===== src/rtl/truth_table_pkg.sv =====
// -----------------------------------------------------------------------------
// truth_table_pkg
//
// Shared definitions for the truth-table sweeper:
//   - state_e       : sequencer states (IDLE, DRIVE, DONE)
//   - tt_w()        : truth-table width for a given input count (2^n_in)
//   - cnt_w()       : on-set counter width for a given input count (n_in+1)
//   - settle_cnt_w(): register width of the settle counter for a SETTLE value
//   - legal-range limits for N_IN and SETTLE
// -----------------------------------------------------------------------------
package truth_table_pkg;

  localparam int N_IN_MIN   = 1;
  localparam int N_IN_MAX   = 8;
  localparam int SETTLE_MIN = 1;

  typedef enum logic [1:0] {
    IDLE  = 2'd0,
    DRIVE = 2'd1,
    DONE  = 2'd2
  } state_e;

  // One table bit per minterm.
  function automatic int tt_w(input int n_in);
    return 1 << n_in;
  endfunction

  // Needs one extra bit so an all-ones function (2^n_in) fits.
  function automatic int cnt_w(input int n_in);
    return n_in + 1;
  endfunction

  // A SETTLE of 1 still gets a 1-bit register so the counter has a legal width.
  function automatic int settle_cnt_w(input int settle);
    return (settle > 1) ? $clog2(settle) : 1;
  endfunction

endpackage


===== src/rtl/tt_settle_counter.sv =====
// -----------------------------------------------------------------------------
// tt_settle_counter
//
// Modulo-SETTLE counter that paces the sweeper: it counts 0..SETTLE-1 while
// enabled and flags the terminal count, which is the cycle on which the
// function-under-test output is sampled.
//
// Ports:
//   clk      in  rising-edge clock
//   rst      in  asynchronous active-high reset
//   i_clear  in  synchronous clear to 0 (takes priority over i_en)
//   i_en     in  advance the count
//   o_tc     out count is at SETTLE-1 (combinational from the register)
// -----------------------------------------------------------------------------
module tt_settle_counter
  import truth_table_pkg::*;
#(
  parameter int SETTLE = 1
) (
  input  logic clk,
  input  logic rst,
  input  logic i_clear,
  input  logic i_en,
  output logic o_tc
);

  localparam int            CW   = settle_cnt_w(SETTLE);
  localparam logic [CW-1:0] LAST = CW'(SETTLE - 1);

  logic [CW-1:0] r_count;

  assign o_tc = (r_count == LAST);

  // NOTE: sequential state is written only with non-blocking assignments so
  // every flop samples the pre-edge values, independent of block ordering.
  always_ff @(posedge clk or posedge rst) begin
    if (rst) begin
      r_count <= '0;
    end else if (i_clear) begin
      r_count <= '0;
    end else if (i_en) begin
      if (o_tc) begin
        r_count <= '0;
      end else begin
        r_count <= r_count + CW'(1);
      end
    end
  end

endmodule


===== src/rtl/truth_table_sweeper.sv =====
// -----------------------------------------------------------------------------
// truth_table_sweeper
//
// Drives an external N_IN-input, single-output combinational function through
// every input vector 0..2^N_IN-1 in ascending order, holding each vector for
// SETTLE cycles and sampling the function output on the last cycle of that
// window. The samples build a packed truth table (bit m = f(m)) and an on-set
// count. A sweep can be aborted, leaving the partial table in place.
//
// Parameters:
//   N_IN    function input count, 1..8
//   SETTLE  cycles each vector is held before it is sampled, >= 1
//
// Ports:
//   clk          in   rising-edge clock
//   rst          in   asynchronous active-high reset
//   i_start      in   one-cycle start pulse, honoured only while idle
//   i_abort      in   stop a sweep in progress (no done pulse)
//   o_fut_x      out  vector applied to the function (holds when not driving)
//   i_fut_y      in   function output
//   o_busy       out  sweep in progress
//   o_done       out  one-cycle pulse after the last vector is sampled
//   o_tt         out  captured truth table
//   o_ones       out  number of 1s captured in the current sweep
//
// Optional feature, enabled by defining TT_COMPARE_EN:
//   i_golden     in   expected truth table
//   o_mismatch   out  a captured bit differed from i_golden in this sweep
//   o_first_bad  out  lowest minterm that differed
// -----------------------------------------------------------------------------
module truth_table_sweeper
  import truth_table_pkg::*;
#(
  parameter  int N_IN   = 6,
  parameter  int SETTLE = 1,
  localparam int TT_W   = tt_w(N_IN),
  localparam int CNT_W  = cnt_w(N_IN)
) (
  input  logic             clk,
  input  logic             rst,
  input  logic             i_start,
  input  logic             i_abort,
  output logic [N_IN-1:0]  o_fut_x,
  input  logic             i_fut_y,
`ifdef TT_COMPARE_EN
  input  logic [TT_W-1:0]  i_golden,
  output logic             o_mismatch,
  output logic [N_IN-1:0]  o_first_bad,
`endif
  output logic             o_busy,
  output logic             o_done,
  output logic [TT_W-1:0]  o_tt,
  output logic [CNT_W-1:0] o_ones
);

  // Elaboration-time guard on the parameter ranges.
  if (N_IN < N_IN_MIN || N_IN > N_IN_MAX || SETTLE < SETTLE_MIN) begin : g_param_check
    $error("truth_table_sweeper: N_IN must be 1..8 and SETTLE must be >= 1");
  end

  state_e           r_state;
  state_e           w_next_state;
  logic [N_IN-1:0]  r_m;
  logic [TT_W-1:0]  r_tt;
  logic [CNT_W-1:0] r_ones;

  logic w_in_drive;
  logic w_accept;
  logic w_last;
  logic w_tc;
  logic w_sample;

  assign w_in_drive = (r_state == DRIVE);
  assign w_accept   = (r_state == IDLE) && i_start;
  assign w_last     = (r_m == {N_IN{1'b1}});
  // Abort wins over the sample: the minterm being sampled is not written.
  assign w_sample   = w_in_drive && !i_abort && w_tc;

  tt_settle_counter #(
    .SETTLE (SETTLE)
  ) u_settle (
    .clk     (clk),
    .rst     (rst),
    .i_clear (w_accept),
    .i_en    (w_in_drive && !i_abort),
    .o_tc    (w_tc)
  );

  // ---------------------------------------------------------------------------
  // FSM
  // ---------------------------------------------------------------------------
  always_ff @(posedge clk or posedge rst) begin
    if (rst) begin
      r_state <= IDLE;
    end else begin
      r_state <= w_next_state;
    end
  end

  // NOTE: every signal driven here gets a default first, so no path through
  // the case statement can leave one unassigned and infer a latch.
  always_comb begin
    w_next_state = r_state;
    o_busy       = 1'b0;
    o_done       = 1'b0;
    unique case (r_state)
      IDLE: begin
        if (i_start) begin
          w_next_state = DRIVE;
        end
      end
      DRIVE: begin
        o_busy = 1'b1;
        if (i_abort) begin
          w_next_state = IDLE;
        end else if (w_sample && w_last) begin
          w_next_state = DONE;
        end
      end
      DONE: begin
        o_done       = 1'b1;
        w_next_state = IDLE;
      end
      default: begin
        w_next_state = IDLE;
      end
    endcase
  end

  // ---------------------------------------------------------------------------
  // Minterm index, truth table and on-set count
  // ---------------------------------------------------------------------------
  // The terminal check precedes the increment, so r_m stops at 2^N_IN-1 and
  // never wraps. Because it is only touched by accept/sample, it also serves
  // as the held output vector outside DRIVE.
  always_ff @(posedge clk or posedge rst) begin
    if (rst) begin
      r_m    <= '0;
      r_tt   <= '0;
      r_ones <= '0;
    end else if (w_accept) begin
      r_m    <= '0;
      r_tt   <= '0;
      r_ones <= '0;
    end else if (w_sample) begin
      r_tt[r_m] <= i_fut_y;
      r_ones    <= r_ones + CNT_W'(i_fut_y);
      if (!w_last) begin
        r_m <= r_m + N_IN'(1);
      end
    end
  end

  assign o_fut_x = r_m;
  assign o_tt    = r_tt;
  assign o_ones  = r_ones;

  // ---------------------------------------------------------------------------
  // Optional golden-table comparison: latches the first differing minterm.
  // ---------------------------------------------------------------------------
`ifdef TT_COMPARE_EN
  logic            r_mismatch;
  logic [N_IN-1:0] r_first_bad;

  always_ff @(posedge clk or posedge rst) begin
    if (rst) begin
      r_mismatch  <= 1'b0;
      r_first_bad <= '0;
    end else if (w_accept) begin
      r_mismatch  <= 1'b0;
      r_first_bad <= '0;
    end else if (w_sample && !r_mismatch && (i_fut_y != i_golden[r_m])) begin
      r_mismatch  <= 1'b1;
      r_first_bad <= r_m;
    end
  end

  assign o_mismatch  = r_mismatch;
  assign o_first_bad = r_first_bad;
`endif

endmodule


===== config.mk =====
export PLATFORM = asap7
export DESIGN_NAME = truth_table_sweeper
export DESIGN_NICKNAME = d
export VERILOG_FILES = /design/src/rtl/truth_table_pkg.sv /design/src/rtl/tt_settle_counter.sv /design/src/rtl/truth_table_sweeper.sv
export SDC_FILE = /design/constraint.sdc
export NUM_CORES = 1
export LEC_CHECK = 0
export BUFFER_PORTS_ARGS = -buffer_cell BUFx3_ASAP7_75t_R
export CORE_ASPECT_RATIO = 0.5
export CORE_MARGIN = 1
export CORE_UTILIZATION = 45
export CORNER = BC
export DETAILED_ROUTE_END_ITERATION = 12
export PLACE_DENSITY = 0.7
export SETUP_SLACK_MARGIN = 40.0
export SLEW_MARGIN = 20
export SYNTH_ARGS = -nofsm -noshare
export SYNTH_HDL_FRONTEND = slang
export SYNTH_SLANG_ARGS = --single-unit
export TNS_END_PERCENT = 30

===== constraint.sdc =====
# times in ps, capacitances in fF
create_clock -name clk -period 200 [get_ports clk]
set_clock_uncertainty 10 [all_clocks]
set_input_delay 40 -clock clk [delete_from_list [all_inputs] [get_ports clk]]
set_output_delay 40 -clock clk [all_outputs]
set_load 2 [all_outputs]

==> summary.md, run 1 <==
| Metric | Value |
|---|---|
| Core Rows | `31` |
| Place WS | `1.53 ps` |
| Most common cell in the netlist | `INVx1` |
| CP max FO | `5` |
| Post-Syn Area | `65.7 sq um` |
| Most frequent CP cell | `OR3x1` |
| Die width | `19.1 um` |
| Finish-stage setup viols | `4` |
| Dpl cell area | `81.1 sq um` |
| Number of DRC markers in iteration 0 | `133` |
| Syn. warnings | `1` |
| Starting Density | `46.1%` |
| Failing checks | `negative setup slack` |
| Synth Area per Inst | `0.133 sq um` |
| CP max stage cell | `DFFASRHQNx1` |
| Setup TNS | `-1.91 ps` |
| Slew Limit Fails | `0` |
| Nets | `756` |
| Fill cells | `694` |
| CTS tree | `built` |
| Tightest Hold Check Type | `in -> async` |
| Max-cap violations | `0` |
| Total CTS buffers | `9` |
| Residual DRC count | `0` |
| Avg WL per Cell | `2.35 um` |
| Ratio of cells with drive above 1 in the final layout | `47.7%` |
| Port bufs | `83` |
| Post-synth ARST share | `100%` |
| RR Endpoint | `o_fut_x[3]` |
| Leak pwr | `66.0 nW` |
| CP peak stage delay | `49 ps` |
| Tmin final | `201 ps` |
| Area share of the leading cell type in the synthesized netlist | `45.6%` |
| Dpl hpwl | `1.13 mm` |
| Ranking of synthesized cells by area | `DFFASRHQNx1 (46%), OA21x2 (7.3%), AND3x1 (6.8%)` |
| First-pass GRT wire length | `2.73 mm` |
| Num ports | `84` |
| Final cell area excluding filler cells | `97.1 sq um` |
| Mapped Cells | `493` |
| Congestion Overflow GR | `0` |
| Worst VDD drop | `4.86 mV` |
| Worst slew pin tran | `74.6 ps` |
| Sequential area share after synthesis | `45.6%` |
| Outcome | `finished, violations left` |
| Detail Route Antenna Nets | `0` |
| Root Driver | `BUFx4` |
| Inst Count DP | `726` |
| Final GP Congestion | `0.571` |
| CP Cell Sequence | `BUFx3 -> OR3x1 -> OR4x2 -> OR3x1 -> OA211x2` |
| Tcrit/Tclk final | `101%` |
| WP data required | `233 ps` |
| Worst r2r src | `o_fut_x[1]` |
| Ys flop type | `DFFASRHQNx1` |
| Clk Latency, worst-skew pair | `47 ps` |
| Final WS setup | `-1.39 ps` |
| Hold Fails Final Rpt | `0` |
| Count of inserted antenna diode cells | `0` |
| Die area | `201 sq um` |
| Critical path class | `reg -> reg` |
| Synth area leader | `DFFASRHQNx1` |
| Die height | `10.5 um` |
| Util after Layout | `68.2%` |
| Worst R2R Setup Slack | `-1 ps` |
| Critical Path End Type | `flip-flop` |
| Synth top cells by count | `INVx1 (81), DFFASRHQNx1 (79), AND3x1 (51)` |
| CP startpoint kind | `flip-flop` |
| Via/cell ratio | `7.38` |
| Max_slew headroom | `76.7%` |
| Vias in the first global route | `5038` |
| CP Data Arrival Time | `234 ps` |
| GRT Overall Usage | `10.9%` |
| First drt pass iteration count | `4` |
| Worst r2r path cells | `5` |
| Unique masters post-synth | `30` |
| Clk sinks | `79` |
| Setup repair after global routing missed its margin | `true` |
| Layout Area Growth over Synthesis | `47.8%` |
| Fmax | `4970 MHz` |
| Cell Pwr Density | `12200 nW/um^2` |
| Core Region | `142 sq um` |
| Largest net degree at the start of global routing | `37` |
| Non-filler cells, final | `816` |
| Worst-path clk slew | `18 ps` |
| #FFs+latches synth | `79` |
| Drt total wl | `1.92 mm` |
| Vias | `6026` |
| Maximum clock insertion buffer count | `2` |
| H-tree Lvls | `3` |
[flip-flops by register name, summed over array words and instances (netlist names)]
register and flops:
o_fut_x 6, o_ones 7, o_tt 64, r_state 2
[worst max path at each step]
stage	startpoint	to	cells past startpoint
floorplan	i_abort	o_ones[6]	5
global placement	o_fut_x[1]	o_tt[39]	5
detailed placement	o_fut_x[1]	o_tt[47]	5
CTS	o_fut_x[2]	o_fut_x[2]	4
global route	o_fut_x[1]	o_fut_x[3]	5
finish	o_fut_x[1]	o_fut_x[3]	5
[layout make-up]
cell class	count	area, sq um	share of cell area [%]
Inverter	82	4.07	4.19
Multi-Input combinational cell	296	33.5	34.5
Tap cell	62	1.81	1.86
Clock buffer	12	1.56	1.61
Tie cell	79	3.46	3.56
Sequential cell	79	29.9	30.8
Clock inverter	2	0.160	0.165
Timing Repair Buffer	204	22.6	23.3
[cells in the final DEF, fill, tap and decap left out, types with 3 or more instances in the layout]
cell type,count
OR5x1,4
OR3x2,3
OR3x1,25
AND3x4,4
AND4x1,14
AOI21x1,28
AO21x1,28
AND5x2,11
BUFx3,146
OR4x1,4
INVx5,3
OA211x2,13
BUFx16f,4
BUFx12f,4
INVx2,13
NAND2x2,3
TIEHIx1,79
INVx1,64
NOR2x1,9
AND3x1,45
NAND2x1,6
AND2x4,13
OA21x2,47
BUFx6f,42
AND2x2,14
DFFASRHQNx1,79
BUFx4,9
[cell families after synthesis]
kind of cell / count (synthesis) / synth area share (%)
AND/OR/NAND/NOR: 168 / 24.1
flip-flops: 79 / 45.6
AO/OA/AOI/OAI: 121 / 19.4
other: 1 / 0.0666
XOR/XNOR: 2 / 0.488
buffers and inverters: 122 / 10.3
[timing repair]
action	in CTS	in global routing
setup buffers	39	19
endpoints found under the hold margin	19	0
setup endpoints to repair	156	158
hold buffers	1	0
pin swaps	39	48
gates resized for setup	81	39
gates cloned	9	8
[metrics by stage]
step           power (mW)  hold WS [ps]
5_1_grt              1.21          6.13
6_report             1.19          6.42
4_1_cts              1.11          7.22
3_3_place_gp        0.613          40.1
3_5_place_dp        0.614          39.9
2_1_floorplan       0.553          30.6
[per-layer routing]
metal  vias up  track usage (%)  share of wire (%)  routed length [um]
M1        2116                -                  -                   -
M4          78             4.27                 16                 314
M2        3269             26.1                 35                 677
M5           0             2.64                3.2                  61
M3         563             20.3                 45                 868
M6           0                0                  0                   0
M7           -                0                  0                   0
[critical path: cells and delay by family, from the launching register on]
kind,cells,cell delay [ps]
simple gates,3,88
buf+inv,1,21
flops,1,49
compound gates,1,28
[report_power, final]
group	leakage, nW	internal [mW]	switching, mW
combinational	56.7	0.200	0.222
sequential	7.90	0.345	0.00914
clock	1.41	0.203	0.206
No activity file was read; power rests on OpenSTA's default activity.
==> run 2: changes to the inputs <==
CORE_ASPECT_RATIO = 0.7   (was 0.5)
MAX_ROUTING_LAYER = M5   (was default)
==> summary.md, run 2 (synthesis results as in run 1) <==
| Metric | Value |
|---|---|
| Max reg flops | `64 (unchanged)` |
| Commonest non-fill, non-tap cells in the layout | `BUFx3 (138), DFFASRHQNx1 (79), TIEHIx1 (79), INVx1 (69), BUFx6f (54)` |
| First-pass GRT wire length | `2.74 mm (+0.33%)` |
| Final WS setup | `-6.90 ps (-5.51 ps)` |
| Multi-input logic area | `33.0 sq um (-1.4%)` |
| Slew Limit Fails | `0 (unchanged)` |
| Clk Latency, worst-skew pair | `49 ps (+2 ps)` |
| Tightest Hold Check Type | `in -> async` |
| GRT Overall Usage | `14.2% (+3.3 points)` |
| Layout Area Growth over Synthesis | `47.3%` |
| Max layer used | `M5` |
| Congestion Overflow GR | `0 (unchanged)` |
| Core Rows | `37 (+19%)` |
| Count of inserted antenna diode cells | `0 (unchanged)` |
| Tcrit/Tclk final | `103% (+2.8 points)` |
| Avg WL per Cell | `2.28 um (-3.2%)` |
| Vias | `5959 (-1.1%)` |
| Largest net degree at the start of global routing | `37 (unchanged)` |
| Hold Fails Final Rpt | `0 (unchanged)` |
| Nets | `755 (-0.13%)` |
| Worst slew pin tran | `85.0 ps (+10.4 ps)` |
| Ratio of cells with drive above 1 in the final layout | `47.3% (-0.46 points)` |
| Failing checks | `negative setup slack` |
| Drt total wl | `1.89 mm (-1.7%)` |
| CP startpoint kind | `flip-flop` |
| Finish-stage setup viols | `27 (+23)` |
| Cell Pwr Density | `12000 nW/um^2 (-1.5%)` |
| Final GP Congestion | `0.603 (+5.7%)` |
| Worst r2r src | `o_fut_x[2]` |
| CTS tree | `built` |
| Outcome | `finished, violations left` |
| Register Area | `29.9 sq um (unchanged)` |
| Commonest non-fill, non-tap cell in the layout | `BUFx3` |
| Port bufs | `83 (unchanged)` |
| Residual DRC count | `0 (unchanged)` |
| Setup repair after global routing missed its margin | `true` |
| Leak pwr | `65.1 nW (-1.3%)` |
| Vias in the first global route | `5206 (+3.3%)` |
| Num ports | `84 (unchanged)` |
| Max_slew headroom | `73.4% (-3.3 points)` |
| Detail Route Antenna Nets | `0 (unchanged)` |
| Worst R2R Setup Slack | `-7 ps (-6 ps)` |
| Setup TNS | `-82.8 ps (-80.9 ps)` |
| Routed length on M4 | `271 um (-14%)` |
| Via/cell ratio | `7.19 (-2.7%)` |
| Maximum clock insertion buffer count | `2 (unchanged)` |
| Fmax | `4830 MHz (-2.7%)` |
| Starting Density | `45.8% (-0.36 points)` |
| Core Region | `143 sq um (+0.79%)` |
| Worst hold margin | `2.93 ps (-3.49 ps)` |
| Dpl hpwl | `1.11 mm (-1.6%)` |
| Wire length on M3 | `880 um (+1.4%)` |
| CP max FO | `12 (+7)` |
| Die area | `199 sq um (-1.1%)` |
| Non-filler cells, final | `829 (+1.6%)` |
| Critical Path End Type | `flip-flop` |
| Pwr Total | `1.16 mW (-1.8%)` |
| Max-cap violations | `0 (unchanged)` |
| Die height | `12.1 um (+15%)` |
| Worst VDD drop | `4.59 mV (-5.6%)` |
| RR Endpoint | `o_tt[50]` |
| Wire length on M2 | `686 um (+1.3%)` |
| Critical path class | `reg -> reg` |
| WP data required | `235 ps (+2 ps)` |
| First drt pass iteration count | `4 (unchanged)` |
| Inst Count DP | `733 (+0.96%)` |
| Fill cells | `734 (+5.8%)` |
| Root Driver | `BUFx4` |
| CP Data Arrival Time | `242 ps (+7 ps)` |
| H-tree Lvls | `3 (unchanged)` |
| Worst r2r path cells | `7 (+2)` |
| Tmin final | `207 ps (+5.51 ps)` |
| Die width | `16.4 um (-14%)` |
| Total CTS buffers | `9 (unchanged)` |
| Clk sinks | `79 (unchanged)` |
| Number of DRC markers in iteration 0 | `140 (+5.3%)` |
| Worst-path clk slew | `19 ps (about the same)` |
==> run 2: what timing repair did <==
item	4_1_cts	5_1_grt
gates cloned	11	5
resized for setup	88	54
setup endpoints to repair	158	157
hold buffers	1	0
setup buffers	38	25
pin swaps	43	49
hold endpoints to repair	16	0
==> run 2: power by group <==
part	internal, mW	total, mW	switching, mW
clock network	0.171	0.392	0.221
logic	0.196	0.419	0.223
registers	0.345	0.353	0.00759
==> run 2: final cells by class <==
class | instances | share of cell area, %
sequential | 79 | 30.9
clock inverter | 4 | 0.362
multi-input combinational | 295 | 34.1
tie | 79 | 3.57
clock buffer | 12 | 1.39
inverter | 82 | 4.10
tap | 74 | 2.23
timing repair buffer | 204 | 23.3
==> run 2: stage by stage <==
stage	worst slack [ps]	instance area (sq um)	util, %
CTS	-0.941	91.6	63.8
finish	-6.90	96.8	67.4
global route	-8.79	96.8	67.4
detailed placement	0.789	80.6	56.2
floorplan	7.34	70.0	-
global placement	2.17	80.6	56.2
==> run 2: worst max-delay path by stage <==
stage | from | cells past startpoint | to | slack, ps
floorplan | i_abort | 5 | o_ones[6] | 7
global placement | i_abort | 6 | o_tt[9] | 2
detailed placement | o_fut_x[3] | 4 | o_tt[10] | 0.8
CTS | r_state[0] | 3 | o_done | -0.9
global route | o_fut_x[2] | 7 | o_tt[58] | -9
finish | o_fut_x[2] | 7 | o_tt[50] | -7
==> run 2: routing by layer <==
layer | global-route usage (%) | up-vias
M2 | 27.4 | 3236
M5 | 2.63 | 0
M6 | - | 0
M4 | 3.72 | 69
M1 | - | 2110
M3 | 20.1 | 544
M7 | - | -
==> run 2: worst max-delay path: stages (launching register included) <==
cell,delay (ps)
DFFASRHQNx1,45
BUFx6f,17
BUFx3,16
NAND2x1,14
OR5x1,38
BUFx6f,19
OA211x2,24
AO21x1,16
==> run 3: changes to the inputs <==
RECOVER_POWER = 100   (was default)
==> summary.md, run 3 (synthesis results as in run 1) <==
| Metric | Value |
|---|---|
| Final GP Congestion | `0.603 (unchanged)` |
| Finish-stage setup viols | `28 (+3.7%)` |
| Multi-input logic area | `33.0 sq um (unchanged)` |
| Fmax | `4840 MHz (about the same)` |
| Core Rows | `37 (unchanged)` |
| Hold Fails Final Rpt | `0 (unchanged)` |
| Die area | `199 sq um (unchanged)` |
| Starting Density | `45.8% (unchanged)` |
| Nets | `755 (unchanged)` |
| Root Driver | `BUFx4` |
| Clk sinks | `79 (unchanged)` |
| CP Data Arrival Time | `241 ps (about the same)` |
| Leak pwr | `64.9 nW (-0.39%)` |
| Cell Pwr Density | `12000 nW/um^2 (about the same)` |
| CTS tree | `built` |
| First drt pass iteration count | `4 (unchanged)` |
| Count of inserted antenna diode cells | `0 (unchanged)` |
| Via/cell ratio | `7.19 (about the same)` |
| Final WS setup | `-6.78 ps (+0.120 ps)` |
| Worst slew pin tran | `141 ps (+56.4 ps)` |
| Dpl cell area | `80.6 sq um (unchanged)` |
| Port bufs | `83 (unchanged)` |
| Tmin final | `207 ps (-0.120 ps)` |
| Worst hold margin | `20.0 ps (+17.1 ps)` |
| GRT Overall Usage | `14.2% (unchanged)` |
| Worst-path clk slew | `21 ps (+2 ps)` |
| Tcrit/Tclk final | `103% (about the same)` |
| Vias | `5964 (+0.084%)` |
| Maximum clock insertion buffer count | `2 (unchanged)` |
| Outcome | `finished, violations left` |
| Register Area | `29.9 sq um (unchanged)` |
| Tightest Hold Check Type | `in -> reg` |
| Critical path class | `reg -> reg` |
| Worst VDD drop | `4.58 mV (-0.20%)` |
| Avg WL per Cell | `2.27 um (-0.26%)` |
| Residual DRC count | `0 (unchanged)` |
| Layout Area Growth over Synthesis | `47.0%` |
| Fill cells | `738 (+0.54%)` |
| Detail Route Antenna Nets | `0 (unchanged)` |
| Drt total wl | `1.88 mm (-0.26%)` |
| Number of DRC markers in iteration 0 | `158 (+13%)` |
| Max-cap violations | `0 (unchanged)` |
| Core Region | `143 sq um (unchanged)` |
| Num ports | `84 (unchanged)` |
| Largest net degree at the start of global routing | `37 (unchanged)` |
| Critical Path End Type | `flip-flop` |
| Die width | `16.4 um (unchanged)` |
| Congestion Overflow GR | `0 (unchanged)` |
| Total CTS buffers | `9 (unchanged)` |
| Max_slew headroom | `55.8% (-18 points)` |
| Clk Latency, worst-skew pair | `49 ps (about the same)` |
| Failing checks | `negative setup slack` |
| H-tree Lvls | `3 (unchanged)` |
| Vias in the first global route | `5206 (unchanged)` |
| Max reg flops | `64 (unchanged)` |
| WP data required | `235 ps (about the same)` |
| CP startpoint kind | `flip-flop` |
| Slew Limit Fails | `0 (unchanged)` |
| Final cell area excluding filler cells | `96.6 sq um (-0.21%)` |
| Ratio of cells with drive above 1 in the final layout | `47.2% (-0.13 points)` |
| CP max FO | `12 (unchanged)` |
| Commonest non-fill, non-tap cell in the layout | `BUFx3` |
| Dpl hpwl | `1.11 mm (unchanged)` |
| Setup repair after global routing missed its margin | `true` |
| Commonest non-fill, non-tap cells in the layout | `BUFx3 (135), DFFASRHQNx1 (79), TIEHIx1 (79), INVx1 (70), BUFx6f (52)` |
| First-pass GRT wire length | `2.74 mm (unchanged)` |
| Die height | `12.1 um (unchanged)` |
==> run 3: changes by cell type in the layout (fill, tap and decap cells not counted) <==
| cell | delta |
|---|---|
| INVx2 | -1 |
| BUFx2 | +5 |
| BUFx6f | -2 |
| BUFx3 | -3 |
| INVx1 | +1 |
==> run 3: final cells by class <==
| cell class | instances | area share, % |
|---|---|---|
| multi-input combinational | 295 | 34.2 |
| sequential | 79 | 31.0 |
| timing repair buffer | 204 | 23.1 |
| inverter | 82 | 4.09 |
| tie | 79 | 3.58 |
| tap | 74 | 2.23 |
| clock buffer | 12 | 1.39 |
| clock inverter | 4 | 0.362 |
==> run 3: what timing repair did <==
action                                  in CTS  in global routing
cloned                                      11                  5
hold buffers                                 1                  0
resized for setup                           88                 54
endpoints found under the hold margin       16                  0
endpoints found under the setup margin     158                157
pin swaps                                   43                 49
setup buffers                               38                 25
==> run 3: worst paths after layout <==
check                           start  depth (start not counted)  slack, ps  endpoint
max                        o_fut_x[2]                          7         -7  o_tt[50]
min                           i_fut_y                          3         20  o_tt[26]
max reg2reg                o_fut_x[2]                          7         -7  o_tt[50]
min reg2reg                  o_tt[60]                          2         42  o_tt[60]
max in group asynchronous         rst                          4         69  o_tt[17]
min in group asynchronous         rst                          3         23  o_tt[51]
==> run 3: critical path: stages, from the launching register on <==
cell,delay (ps)
DFFASRHQNx1,45
BUFx6f,17
BUFx3,16
NAND2x1,14
OR5x1,38
BUFx6f,19
OA211x2,24
AO21x1,16
==> run 3: layer usage <==
layer | up-vias | GRT usage (%) | routed length, um
M2 | 3236 | 27.4 | 686
M3 | 549 | 20.1 | 873
M5 | 0 | 2.63 | 52
M7 | - | - | 0
M6 | 0 | - | 0
M4 | 69 | 3.72 | 269
M1 | 2110 | - | -
==> run 3: metrics by stage <==
| step | worst slack, ps | TNS (ps) | total power, mW | std cells | util (%) |
|---|---|---|---|---|---|
| 2_1_floorplan | 7.34 | 0 | 0.553 | 571 | - |
| 3_3_place_gp | 2.17 | 0 | 0.609 | 733 | 56.2 |
| 3_5_place_dp | 0.789 | 0 | 0.611 | 733 | 56.2 |
| 4_1_cts | -0.941 | -1.23 | 1.10 | 799 | 63.8 |
| 5_1_grt | -8.79 | -175 | 1.19 | 829 | 67.3 |
| 6_report | -6.78 | -87.8 | 1.16 | 829 | 67.3 |
==> run 3: report_power, final <==
| part | total, mW | switching, mW | internal [mW] |
|---|---|---|---|
| combinational | 0.416 | 0.222 | 0.194 |
| clock | 0.392 | 0.221 | 0.171 |
| sequential | 0.353 | 0.00757 | 0.345 |
| total | 1.16 | 0.450 | 0.710 |
